## src/rtl/raster_engine.sv

```systemverilog
// rtl/raster_engine.sv - raster command responder: POINT/LINE/RECT/FILL to framebuffer writes
package common;
    typedef enum logic [2:0] {
        CMD_POINT = 3'd1,
        CMD_LINE  = 3'd2,
        CMD_RECT  = 3'd3,
        CMD_FILL  = 3'd4
    } raster_command_t;
endpackage

module raster_engine
    import common::*;
#(
    parameter int WIDTH  = 214,
    parameter int HEIGHT = 160,
    parameter int ADDR_W = 16
) (
    input  logic                  clk,
    input  logic                  rst_sync,
    input  raster_command_t       gpu_command,
    input  logic [7:0]            gpu_x0,
    input  logic [7:0]            gpu_y0,
    input  logic [7:0]            gpu_x1,
    input  logic [7:0]            gpu_y1,
    input  logic [2:0]            gpu_colour,
    input  logic                  gpu_execute_request,
    output logic                  gpu_busy,
    output logic [ADDR_W-1:0]     fb_addr,
    output logic [2:0]            fb_colour,
    output logic                  fb_write_en
);

    typedef enum logic [2:0] {S_IDLE, S_POINT, S_LINE, S_RECT, S_FILL} state_t;

    localparam logic [ADDR_W-1:0] FILL_LAST = ADDR_W'(WIDTH * HEIGHT - 1);

    state_t             state;
    logic [7:0]         cx, cy;
    logic [7:0]         ex, ey;
    logic [7:0]         xl, xh, yh;
    logic               sx_neg, sy_neg;
    logic signed [11:0] dx, dy, err;
    logic [ADDR_W-1:0]  fill_cnt;

    logic [7:0]         rq_dx, rq_dy, rq_xl, rq_xh, rq_yl, rq_yh;
    logic signed [11:0] e2, ln_err;
    logic [7:0]         ln_x, ln_y, rc_x, rc_y;

    function automatic logic [ADDR_W-1:0] pix_addr(input logic [7:0] x, input logic [7:0] y);
        return ADDR_W'(y) * ADDR_W'(WIDTH) + ADDR_W'(x);
    endfunction

    function automatic logic in_view(input logic [7:0] x, input logic [7:0] y);
        return (int'(x) < WIDTH) && (int'(y) < HEIGHT);
    endfunction

    always_comb begin
        rq_dx = (gpu_x1 >= gpu_x0) ? gpu_x1 - gpu_x0 : gpu_x0 - gpu_x1;
        rq_dy = (gpu_y1 >= gpu_y0) ? gpu_y1 - gpu_y0 : gpu_y0 - gpu_y1;
        rq_xl = (gpu_x1 >= gpu_x0) ? gpu_x0 : gpu_x1;
        rq_xh = (gpu_x1 >= gpu_x0) ? gpu_x1 : gpu_x0;
        rq_yl = (gpu_y1 >= gpu_y0) ? gpu_y0 : gpu_y1;
        rq_yh = (gpu_y1 >= gpu_y0) ? gpu_y1 : gpu_y0;
    end

    // Bresenham step; both axis tests use the same e2 taken before either update
    always_comb begin
        e2     = err <<< 1;
        ln_err = err;
        ln_x   = cx;
        ln_y   = cy;
        if (e2 >= dy) begin
            ln_err = ln_err + dy;
            ln_x   = sx_neg ? cx - 8'd1 : cx + 8'd1;
        end
        if (e2 <= dx) begin
            ln_err = ln_err + dx;
            ln_y   = sy_neg ? cy - 8'd1 : cy + 8'd1;
        end
    end

    always_comb begin
        rc_x = cx + 8'd1;
        rc_y = cy;
        if (cx == xh) begin
            rc_x = xl;
            rc_y = cy + 8'd1;
        end
    end

    always_ff @(posedge clk) begin
        if (rst_sync) begin
            state       <= S_IDLE;
            gpu_busy    <= 1'b0;
            fb_write_en <= 1'b0;
            fb_addr     <= '0;
            fb_colour   <= '0;
        end else begin
            case (state)
                S_IDLE: begin
                    gpu_busy    <= 1'b0;
                    fb_write_en <= 1'b0;
                    if (gpu_execute_request) begin
                        gpu_busy  <= 1'b1;
                        fb_colour <= gpu_colour;
                        ex        <= gpu_x1;
                        ey        <= gpu_y1;
                        xl        <= rq_xl;
                        xh        <= rq_xh;
                        yh        <= rq_yh;
                        sx_neg    <= gpu_x1 < gpu_x0;
                        sy_neg    <= gpu_y1 < gpu_y0;
                        dx        <= 12'(rq_dx);
                        dy        <= -12'(rq_dy);
                        err       <= 12'(rq_dx) - 12'(rq_dy);
                        fill_cnt  <= '0;
                        case (gpu_command)
                            CMD_POINT, CMD_LINE: begin
                                cx          <= gpu_x0;
                                cy          <= gpu_y0;
                                fb_write_en <= in_view(gpu_x0, gpu_y0);
                                fb_addr     <= pix_addr(gpu_x0, gpu_y0);
                                state       <= (gpu_command == CMD_LINE) ? S_LINE : S_POINT;
                            end
                            CMD_RECT: begin
                                cx          <= rq_xl;
                                cy          <= rq_yl;
                                fb_write_en <= in_view(rq_xl, rq_yl);
                                fb_addr     <= pix_addr(rq_xl, rq_yl);
                                state       <= S_RECT;
                            end
                            CMD_FILL: begin
                                fb_write_en <= 1'b1;
                                fb_addr     <= '0;
                                state       <= S_FILL;
                            end
                            // Unknown command: a single silent busy cycle
                            default: state <= S_POINT;
                        endcase
                    end
                end
                S_POINT: begin
                    state       <= S_IDLE;
                    gpu_busy    <= 1'b0;
                    fb_write_en <= 1'b0;
                end
                S_LINE: begin
                    if (cx == ex && cy == ey) begin
                        state       <= S_IDLE;
                        gpu_busy    <= 1'b0;
                        fb_write_en <= 1'b0;
                    end else begin
                        cx          <= ln_x;
                        cy          <= ln_y;
                        err         <= ln_err;
                        fb_write_en <= in_view(ln_x, ln_y);
                        fb_addr     <= pix_addr(ln_x, ln_y);
                    end
                end
                S_RECT: begin
                    if (cx == xh && cy == yh) begin
                        state       <= S_IDLE;
                        gpu_busy    <= 1'b0;
                        fb_write_en <= 1'b0;
                    end else begin
                        cx          <= rc_x;
                        cy          <= rc_y;
                        fb_write_en <= in_view(rc_x, rc_y);
                        fb_addr     <= pix_addr(rc_x, rc_y);
                    end
                end
                S_FILL: begin
                    if (fill_cnt == FILL_LAST) begin
                        state       <= S_IDLE;
                        gpu_busy    <= 1'b0;
                        fb_write_en <= 1'b0;
                    end else begin
                        fill_cnt    <= fill_cnt + 1'b1;
                        fb_addr     <= fill_cnt + 1'b1;
                        fb_write_en <= 1'b1;
                    end
                end
                default: begin
                    state       <= S_IDLE;
                    gpu_busy    <= 1'b0;
                    fb_write_en <= 1'b0;
                end
            endcase
        end
    end

endmodule
```

## config.mk

```make
export PLATFORM = ihp-sg13g2
export DESIGN_NAME = raster_engine
export DESIGN_NICKNAME = d
export VERILOG_FILES = /design/src/rtl/raster_engine.sv
export SDC_FILE = /design/constraint.sdc
export NUM_CORES = 1
export LEC_CHECK = 0
export BUFFER_PORTS_ARGS = -buffer_cell sg13g2_buf_2
export CAP_MARGIN = 40
export CORE_MARGIN = 30
export CORE_UTILIZATION = 67
export DETAILED_ROUTE_END_ITERATION = 6
export PLACE_DENSITY = 0.85
export SYNTH_ARGS = -nofsm -noshare
export SYNTH_HDL_FRONTEND = slang
export SYNTH_SLANG_ARGS = --single-unit
```

## constraint.sdc

```tcl
create_clock -name clk -period 5.6 [get_ports clk]
set_input_delay 1.4 -clock clk [delete_from_list [all_inputs] [get_ports clk]]
set_output_delay 1.4 -clock clk [all_outputs]
set_load 0.02 [all_outputs]
```

==> results.yml, run 1 <==
status:
  status: "finished, violations left"
  violations: "fanout limit"
detailed_routing:
  vias: 27280
  wl_per_cell_um: 29.98
  drc: 0
  antenna_left: 0
  dr_wl_metal3_mm: 44.55
  metal2_length_mm: 47.11
  routed-wl-metal4_mm: 17.04
  vias_per_cell: 7.503
  drtPass1Iterations: 5
  drt_iter0_drc: 3208
  routed_wirelength_mm: 109.0
synth:
  synth-seq-cells: 126
  syn-cell-area_mm2: 0.04084
  synthCells: 3616
  syn_avg_cell_area_um2: 11.29
  ys_seq_area_frac: 0.1512
  synth_cell_types: 42
  yosysWarningCount: 1
layout:
  fillCellCount: 3089
  design_area_mm2: 0.04147
  fin_util: 0.6854
  finalNonFillerCells: 3636
  syn_to_final_growth_pct: 1.537
  fin_nets: 3677
  drive_gt1_frac: 0.03905
  antennaDiodeCount: 0
clock_tree:
  post-cts-setup-buffers: 0
  cts_buffer_depth: 3
  clkTransAtPathRegs_ns: 0.03
  ctsResizeCount: 0
  cts_tree: "built"
  clock_tree.root_cell: "buf_8"
  clk_latency_ns: 0.38
  cts_hold_buf: 0
  cts_buffers: 49
  htree_levels: 5
  clock_sinks: 126
global_routing:
  grt_max_degree: 17
  grt_util_metal4: 0.03296
  grtUsageTotal: 0.1468
  gr-total-overflow: 0
  grt_pass1_vias: 24470
  grtUsagemetal3: 0.2104
  grt_pass1_wl_mm: 165.8
  grt_busiest_layer: "Metal2"
  gr-usage-metal2: 0.3630
  antenna_found_initial: 0
die:
  ios: 62
  rows: 65
  core_area_mm2: 0.06050
  die_width_um: 306.9
  die_y_um: 306.9
  tap_cells: 0
  dieArea_mm2: 0.09418
  initial_core_util: 0.6750
power_and_ir_drop:
  swShare: 0.5216
  p_clk_frac: 0.105
  leakagePower_nw: 1411
  p_int_mw: 5.523
  combPwrFrac: 0.751
  ir_drop_uv: 12630
  power_density_mw_per_mm2: 278.5
  p_seq_frac: 0.144
  power.switching_mw: 6.023
worst_setup_path:
  required_ns: 5.85
  reg2reg_depth: 20
  endpoint_kind: "flip-flop"
  crit_path_max_incr_delay_ns: 0.44
  r2r_setup_slack_ns: 0.86
  crit_chain: "buf_2 > xnor2_1 > nand4_1 > nor2b_2 > a221oi_1 > buf_4 > buf_1 > mux2_1 > nand3_1 > nand3_1 > xor2_1 > xnor2_1 > a21oi_2 > mux2_2 > nor4_2 > nand4_1 > nor3_2 > xor2_1 > nand2_2 > a21oi_2"
  cp-start-kind: "input pin"
  path_class: "input pin to flip-flop"
  path_buf_inv: 3
  cp.depth: 20
  crit_path_max_fanout: 7
  worst_path_max_delay_cell: "a221oi_1"
  path_delay_family: "simple AND/OR/NAND/NOR gates"
  worstPathArrival_ns: 5.12
run:
  maxCapViolCount: 0
timing:
  drv_fanout: 1
  fmax_mhz: 205.1
  slew_headroom: 0.7501
  fin_worst_skew_ns: 0.01484
  fin_tns_setup_ns: 0
  fin_crit_ns: 4.876
  final-setup-viol-count: 0
  finalMaxSlewViolations: 0
  worstMarginPinSlew_ns: 0.6265
  final_hold_viol_count: 0
  fin_crit_sh: 0.8708
  grt_setup_unrepaired: "false"
placement:
  place_area_mm2: 0.03995
  dpl.cell_count: 3585
  dp_hpwl_mm: 89.58
  routabilityCongestion: 0.6108
  numPortBuffers: 61
min_path:
  worstHoldPathType: "flip-flop to flip-flop"
  hold_depth: 2
worst reg2reg max path, stage delays in order (launching register included):
cell,delay [ns]
dfrbpq_1,0.20
buf_1,0.16
nand2b_1,0.12
o21ai_1,0.09
a221oi_1,0.48
nand2b_1,0.23
buf_1,0.19
buf_1,0.17
a221oi_1,0.22
o21ai_1,0.24
nand2_1,0.24
a221oi_1,0.36
nand2_1,0.33
a22oi_1,0.15
nand3_1,0.32
and3_1,0.16
a221oi_1,0.39
nor2_1,0.12
a21o_1,0.13
nor4_1,0.24
a21oi_2,0.10
metrics by stage:
step / hold slack (ns) / worst slack, ns / total power [mW]
2_1_floorplan: 0.2633 / 1.271 / 8.559
3_3_place_gp: 0.2775 / 0.6430 / 9.697
3_5_place_dp: 0.2802 / 0.4967 / 9.985
4_1_cts: 0.2875 / 0.8835 / 11.26
5_1_grt: 0.2953 / 0.4823 / 12.22
6_report: 0.2860 / 0.7237 / 11.55
synthesized netlist by cell type, drive strengths merged:
| cell | number | area (µm²) |
|---|---|---|
| a22oi | 64 | 694.3 |
| xnor2 | 300 | 4355 |
| mux2 | 102 | 1853 |
| nor2b | 62 | 566.1 |
| a221oi | 108 | 1568 |
| tiehi | 1 | 7.258 |
| a21o | 76 | 967.1 |
| and4 | 20 | 290.3 |
| nand2b | 95 | 861.8 |
| and3 | 29 | 368.3 |
| xor2 | 68 | 987.0 |
| dfrbpq | 126 | 6173 |
| nand2 | 396 | 2885 |
| nand3b | 18 | 228.6 |
| or2 | 45 | 408.2 |
| nand3 | 140 | 1270 |
| o21ai | 451 | 4091 |
| nor3 | 102 | 961.6 |
| buf | 489 | 4331 |
| nand4 | 67 | 729.4 |
| mux4 | 3 | 114.3 |
| or4 | 14 | 203.2 |
| a21oi | 265 | 2442 |
| nor4 | 40 | 489.9 |
| inv | 93 | 511.7 |
| or3 | 18 | 228.6 |
| and2 | 90 | 816.5 |
| nor2 | 334 | 2435 |
state kept, by name (all words and copies together) (netlist names), 8 cells and up:
name,cells
yh,8
cy,8
cx,8
fill_cnt,16
ex,8
fb_addr,16
ey,8
dx,8
xl,8
err,11
xh,8
dy,9
final cells by class:
type                    count  area, µm²  area share
inverters                  93      511.7     0.01234
tie cells                 126      914.5     0.02205
flip-flops and latches    126       6173      0.1489
clock inverters             2      10.89   0.0002625
repair buffers            333       2537     0.06117
multi-input cells        2907      29820      0.7190
clock buffers              49       1504     0.03627
power groups by stage:
stage	logic, mW	clock network [mW]	registers (mW)
2_1_floorplan	7.01	0	1.55
5_1_grt	9.29	1.25	1.68
3_5_place_dp	8.32	0	1.66
6_report	8.67	1.21	1.67
4_1_cts	8.40	1.20	1.66
3_3_place_gp	8.04	0	1.66
final timing paths:
kind                       to  startpoint
hold reg to reg         xl[7]       xl[7]
setup reg to reg  fb_addr[14]      err[5]
hold / removal          xl[7]       xl[7]
setup / recovery  fb_addr[14]   gpu_y0[6]
metal layers:
metal | up-vias | part of all wire
Metal5 | - | 0.0029
Metal2 | 12430 | 0.43
Metal1 | 12340 | -
Metal4 | 42 | 0.16
Metal3 | 2475 | 0.41
kinds of logic (layout without fill, tap and decap cells):
group,after synthesis,after routing,synth area share
flops,126,126,0.1512
buf+inv,582,477,0.1186
mux,105,105,0.04816
xor+xnor,368,368,0.1308
simple gates,1470,1470,0.3120
other cells,1,126,0.0001777
compound gates,964,964,0.2391
layout by cell type (no fill, tap or decap), drive strengths merged, types with 95 or more instances in the layout:
cell type,instances
mux2,102
a221oi,108
nor2,334
dfrbpq,126
xnor2,300
a21oi,265
nand2,396
inv,95
tiehi,126
nand2b,95
nand3,140
nor3,102
buf,382
o21ai,451
No activity file was read; power rests on OpenSTA's default activity.
==> run 2, diff against run 1 <==
--- a/config.mk
+++ b/config.mk
@@ -11,5 +11,7 @@
 export CORE_UTILIZATION = 67
 export DETAILED_ROUTE_END_ITERATION = 6
+export MAX_ROUTING_LAYER = Metal4
 export PLACE_DENSITY = 0.85
+export SLEW_MARGIN = 30
 export SYNTH_ARGS = -nofsm -noshare
 export SYNTH_HDL_FRONTEND = slang
==> constraint.sdc (replaced) <==
create_clock -name clk -period 5.6 [get_ports clk]
set_input_delay 1.4 -clock clk [delete_from_list [all_inputs] [get_ports clk]]
set_output_delay 1.4 -clock clk [all_outputs]
set_load 0.005 [all_outputs]
==> results.yml, run 2 (synthesized netlist as in run 1, its figures left out) <==
detailed_routing:
  vias: 27240
  vias_per_cell: 7.493
  drt_iter0_drc: 3008
  antenna_left: 0
  routed_wirelength_mm: 109.2
  drc: 0
  wl_per_cell_um: 30.03
  drtPass1Iterations: 5
timing:
  finalMaxSlewViolations: 0
  fin_crit_ns: 4.872
  fin_tns_setup_ns: 0
  fin_worst_skew_ns: 0.01484
  whs_ns: 0.2858
  grt_setup_unrepaired: "false"
  drv_fanout: 1
  fmax_mhz: 205.3
  worstMarginPinSlew_ns: 0.6688
  fin_crit_sh: 0.8700
  final_hold_viol_count: 0
  final-setup-viol-count: 0
  slew_headroom: 0.7333
  post-route-worst-setup-slack_ns: 0.7280
layout:
  mostFrequentLayoutCells: "451 x o21ai_1, 393 x nand2_1, 331 x nor2_1"
  design_area_mm2: 0.04147
  fillCellCount: 3089
  syn_to_final_growth_pct: 1.537
  drive_gt1_frac: 0.03905
  layout_commonest_cell: "o21ai_1"
  fin_nets: 3677
  reg_top3: "fb_addr (16), fill_cnt (16), err (11)"
  antennaDiodeCount: 0
power_and_ir_drop:
  total_power_mw: 11.55
  power_density_mw_per_mm2: 278.6
  leakagePower_nw: 1411
  ir_drop_uv: 12730
clock_tree:
  ctsResizeCount: 0
  clk_latency_ns: 0.38
  cts_buffers: 49
  cts_buffer_depth: 3
  clock_sinks: 126
  clkTransAtPathRegs_ns: 0.03
  clock_tree.root_cell: "buf_8"
  post-cts-setup-buffers: 0
  cts_tree: "built"
  htree_levels: 5
  cts_hold_buf: 0
global_routing:
  grtUsageTotal: 0.2028
  grt_pass1_vias: 24620
  grt_max_degree: 17
  grt_pass1_wl_mm: 166.2
  antenna_found_initial: 0
  gr-total-overflow: 0
worst_setup_path:
  cp-start-kind: "input pin"
  crit_path_max_incr_delay_ns: 0.45
  worst_path_max_delay_cell: "a221oi_1"
  worstPathArrival_ns: 5.12
  endpoint_kind: "flip-flop"
  path_buf_inv: 3
  crit_path_max_fanout: 7
  required_ns: 5.85
  path_delay_family: "simple AND/OR/NAND/NOR gates"
  crit_chain: "buf_2 > xnor2_1 > nand4_1 > nor2b_2 > a221oi_1 > buf_4 > buf_1 > mux2_1 > nand3_1 > nand3_1 > xor2_1 > xnor2_1 > a21oi_2 > mux2_2 > nor4_2 > nand4_1 > nor3_2 > xor2_1 > nand2_2 > a21oi_2"
  path_class: "input pin to flip-flop"
die:
  initial_core_util: 0.6750
  tap_cells: 0
  die_y_um: 306.9
  die_width_um: 306.9
  core_area_mm2: 0.06050
  dieArea_mm2: 0.09418
  ios: 62
  rows: 65
status:
  violations: "fanout limit"
  status: "finished, violations left"
placement:
  dp_hpwl_mm: 89.58
  dp_slack_ns: 0.4967
  numPortBuffers: 61
  place_area_mm2: 0.03995
  routabilityCongestion: 0.7751
run:
  maxCapViolCount: 0
min_path:
  worstHoldPathType: "flip-flop to flip-flop"
-- run 2: cell counts in the layout (fill, tap and decap cells not counted) --
No cell type changed its count.
-- run 2: layer usage --
layer | vias to the layer above | share of wire | routed length (µm) | track usage
Metal4 | 0 | 0.16 | 17110 | 0.03572
Metal5 | - | 0 | 0 | -
Metal2 | 12410 | 0.43 | 47110 | 0.3607
Metal3 | 2511 | 0.41 | 45000 | 0.2102
Metal1 | 12330 | - | - | -
-- run 2: final cells by class --
| class | count | area, µm² | share of cell area |
|---|---|---|---|
| Timing Repair Buffer | 333 | 2537 | 0.06117 |
| Multi-Input combinational cell | 2907 | 29820 | 0.7190 |
| Clock inverter | 2 | 10.89 | 0.0002625 |
| Clock buffer | 49 | 1504 | 0.03627 |
| Tie cell | 126 | 914.5 | 0.02205 |
| Inverter | 93 | 511.7 | 0.01234 |
| Sequential cell | 126 | 6173 | 0.1489 |
-- run 2: worst min-delay path, stage by stage (launching register included) --
cell and delay (ns):
dfrbpq_1 0.18, nand2_1 0.04, o21ai_1 0.04
-- run 2: path summary, 6_finish.rpt --
path	start	to	slack [ns]	cells past startpoint
worst max register to register	err[5]	fb_addr[14]	0.84	20
worst min-delay path	xl[7]	xl[7]	0.29	2
worst min register to register	xl[7]	xl[7]	0.29	2
worst max-delay path	gpu_y0[6]	fb_addr[14]	0.73	20
-- run 2: through the flow --
step,cells,util
after CTS,3636,0.6854
after floorplan,3741,-
after detailed placement,3585,0.6603
after global routing,3636,0.6854
after global placement,3585,0.6603
final,3636,0.6854
-- run 2: report_power, final --
group          switching (mW)  total (mW)  internal [mW]
Clock                   0.360        1.21          0.847
Combinational            5.49        8.68           3.19
Sequential              0.175        1.67           1.49
==> run 3, diff against run 2 <==
- ABC_AREA: default -> 1
- CORE_UTILIZATION: 67 -> 66
- PLACE_DENSITY: 0.85 -> 0.84
==> results.yml, run 3 <==
detailed_routing:
  drc: 0
  vias_per_cell: 6.376
  drtPass1Iterations: 5
  routed_wirelength_mm: 76.25
  drt_iter0_drc: 1505
  wl_per_cell_um: 24.73
  antenna_left: 0
  vias: 19660
die:
  rows: 57
  core_area_mm2: 0.04695
  tap_cells: 0
  die_width_um: 278.4
  ios: 62
  initial_core_util: 0.6704
  die_y_um: 278.4
  dieArea_mm2: 0.07750
clock_tree:
  cts_buffers: 49
  clk_latency_ns: 0.37
  clock_tree.root_cell: "buf_8"
  clkTransAtPathRegs_ns: 0.03
  post-cts-setup-buffers: 0
  htree_levels: 5
  cts_hold_buf: 0
  cts_buffer_depth: 3
  ctsResizeCount: 0
  cts_tree: "built"
  clock_sinks: 126
run:
  maxCapViolCount: 0
worst_setup_path:
  r2r_setup_slack_ns: 1.60
  cpMostUsedCell: "nand2_2"
  reg2reg_depth: 29
  endpoint_kind: "flip-flop"
  worst_path_max_delay_cell: "nand3_1"
  r2r_end: "fb_addr[14]"
  path_class: "input pin to flip-flop"
  crit_path_max_fanout: 8
  required_ns: 5.84
  worstPathArrival_ns: 4.90
  r2r_start: "cx[0]"
  crit_path_max_incr_delay_ns: 0.22
  cp-start-kind: "input pin"
layout:
  syn_to_final_growth_pct: 4.450
  layout_commonest_cell: "nand2_1"
  mostFrequentLayoutCells: "635 x nand2_1, 335 x inv_1, 272 x nor2_1"
  antennaDiodeCount: 0
  reg_top3: "fb_addr (16), fill_cnt (16), err (11)"
  drive_gt1_frac: 0.1080
  fin_nets: 3124
  fillCellCount: 2468
synth:
  synth_commonest_cells: "635 x nand2_1, 333 x inv_1, 272 x nor2_1"
  yosys.area.top_type: "dfrbpq_1"
  synthCells: 2929
  ys_seq_area_frac: 0.1961
  synth-seq-cells: 126
  yosysMostFrequentCell: "nand2_1"
  syn-cell-area_mm2: 0.03148
  yosysWarningCount: 1
  synthTopCellsByArea: "dfrbpq_1 20%, nand2_1 15%, xnor2_1 7.0%"
  synth_cell_types: 40
  ys.flop_type: "dfrbpq_1"
  synth_top_area_share: 0.1961
  syn_avg_cell_area_um2: 10.75
timing:
  worstMarginPinSlew_ns: 0.5032
  fin_crit_sh: 0.8328
  fin_worst_skew_ns: 0.01286
  finalMaxSlewViolations: 0
  slew_headroom: 0.7993
  final_hold_viol_count: 0
  grt_setup_unrepaired: "false"
  fin_tns_setup_ns: 0
  final-setup-viol-count: 0
  fmax_mhz: 214.4
  drv_fanout: 1
  fin_crit_ns: 4.664
placement:
  dp_hpwl_mm: 62.81
  numPortBuffers: 61
  routabilityCongestion: 0.6797
status:
  status: "finished, violations left"
  violations: "fanout limit"
global_routing:
  gr-total-overflow: 0
  grt_pass1_wl_mm: 118.6
  grt_pass1_vias: 18350
  grtUsageTotal: 0.1764
  antenna_found_initial: 0
  grt_max_degree: 17
min_path:
  hold_depth: 2
  min_to: "fill_cnt[5]"
  worstHoldPathType: "flip-flop to flip-flop"
  hp-start: "fill_cnt[5]"
## run 3: area by class of cell
class	instances	area, µm²	area share
inverter	370	2170	0.06600
timing repair buffer	157	1250	0.03802
clock inverter	2	10.89	0.0003311
sequential	126	6173	0.1877
tie	126	914.5	0.02781
clock buffer	49	1504	0.04575
multi-input combinational	2253	20860	0.6343
## run 3: cells by family (layout without fill, tap and decap cells)
family,Yosys count,in the layout,share of synthesized area
flops,126,126,0.1961
simple gates,1473,1473,0.3886
buf+inv,549,578,0.1411
xor+xnor,226,226,0.1042
compound gates,552,552,0.1686
other cells,1,126,0.0002306
mux,2,2,0.001153
## run 3: how the worst max path moves through the flow
stage,from,end
after floorplan,gpu_y0[7],fb_addr[14]
after global placement,gpu_y0[5],fb_addr[12]
after detailed placement,gpu_y0[5],fb_addr[14]
after CTS,gpu_y0[5],fb_addr[14]
after global routing,gpu_y0[5],fb_addr[15]
final,gpu_y0[5],fb_addr[12]
## run 3: per-stage QoR
stage	hold WS, ns	utilization	setup WS (ns)	cells	instance area, µm²
3_3_place_gp	0.2808	0.6680	0.8986	3032	31360
5_1_grt	0.3168	0.7002	0.6717	3083	32880
6_report	0.2948	0.7002	0.9364	3083	32880
2_1_floorplan	0.2678	-	1.465	3054	32390
3_5_place_dp	0.2900	0.6680	0.6795	3032	31360
4_1_cts	0.2920	0.7002	1.064	3083	32880
## run 3: per-layer routing
metal,vias up,global-route usage,wire (µm)
Metal3,1247,0.1956,32730
Metal5,-,-,0
Metal4,0,0.01605,8625
Metal1,9544,-,-
Metal2,8866,0.3125,34890
## run 3: critical path: cells and delay by family
| family | cells | cell delay (ns) |
|---|---|---|
| compound gates | 4 | 0.53 |
| xor+xnor | 2 | 0.24 |
| buf+inv | 3 | 0.53 |
| simple gates | 23 | 2.23 |
Power of run 3 is not shown: default switching activity piles up to over one toggle a cycle in this logic, so the estimate is an artifact.
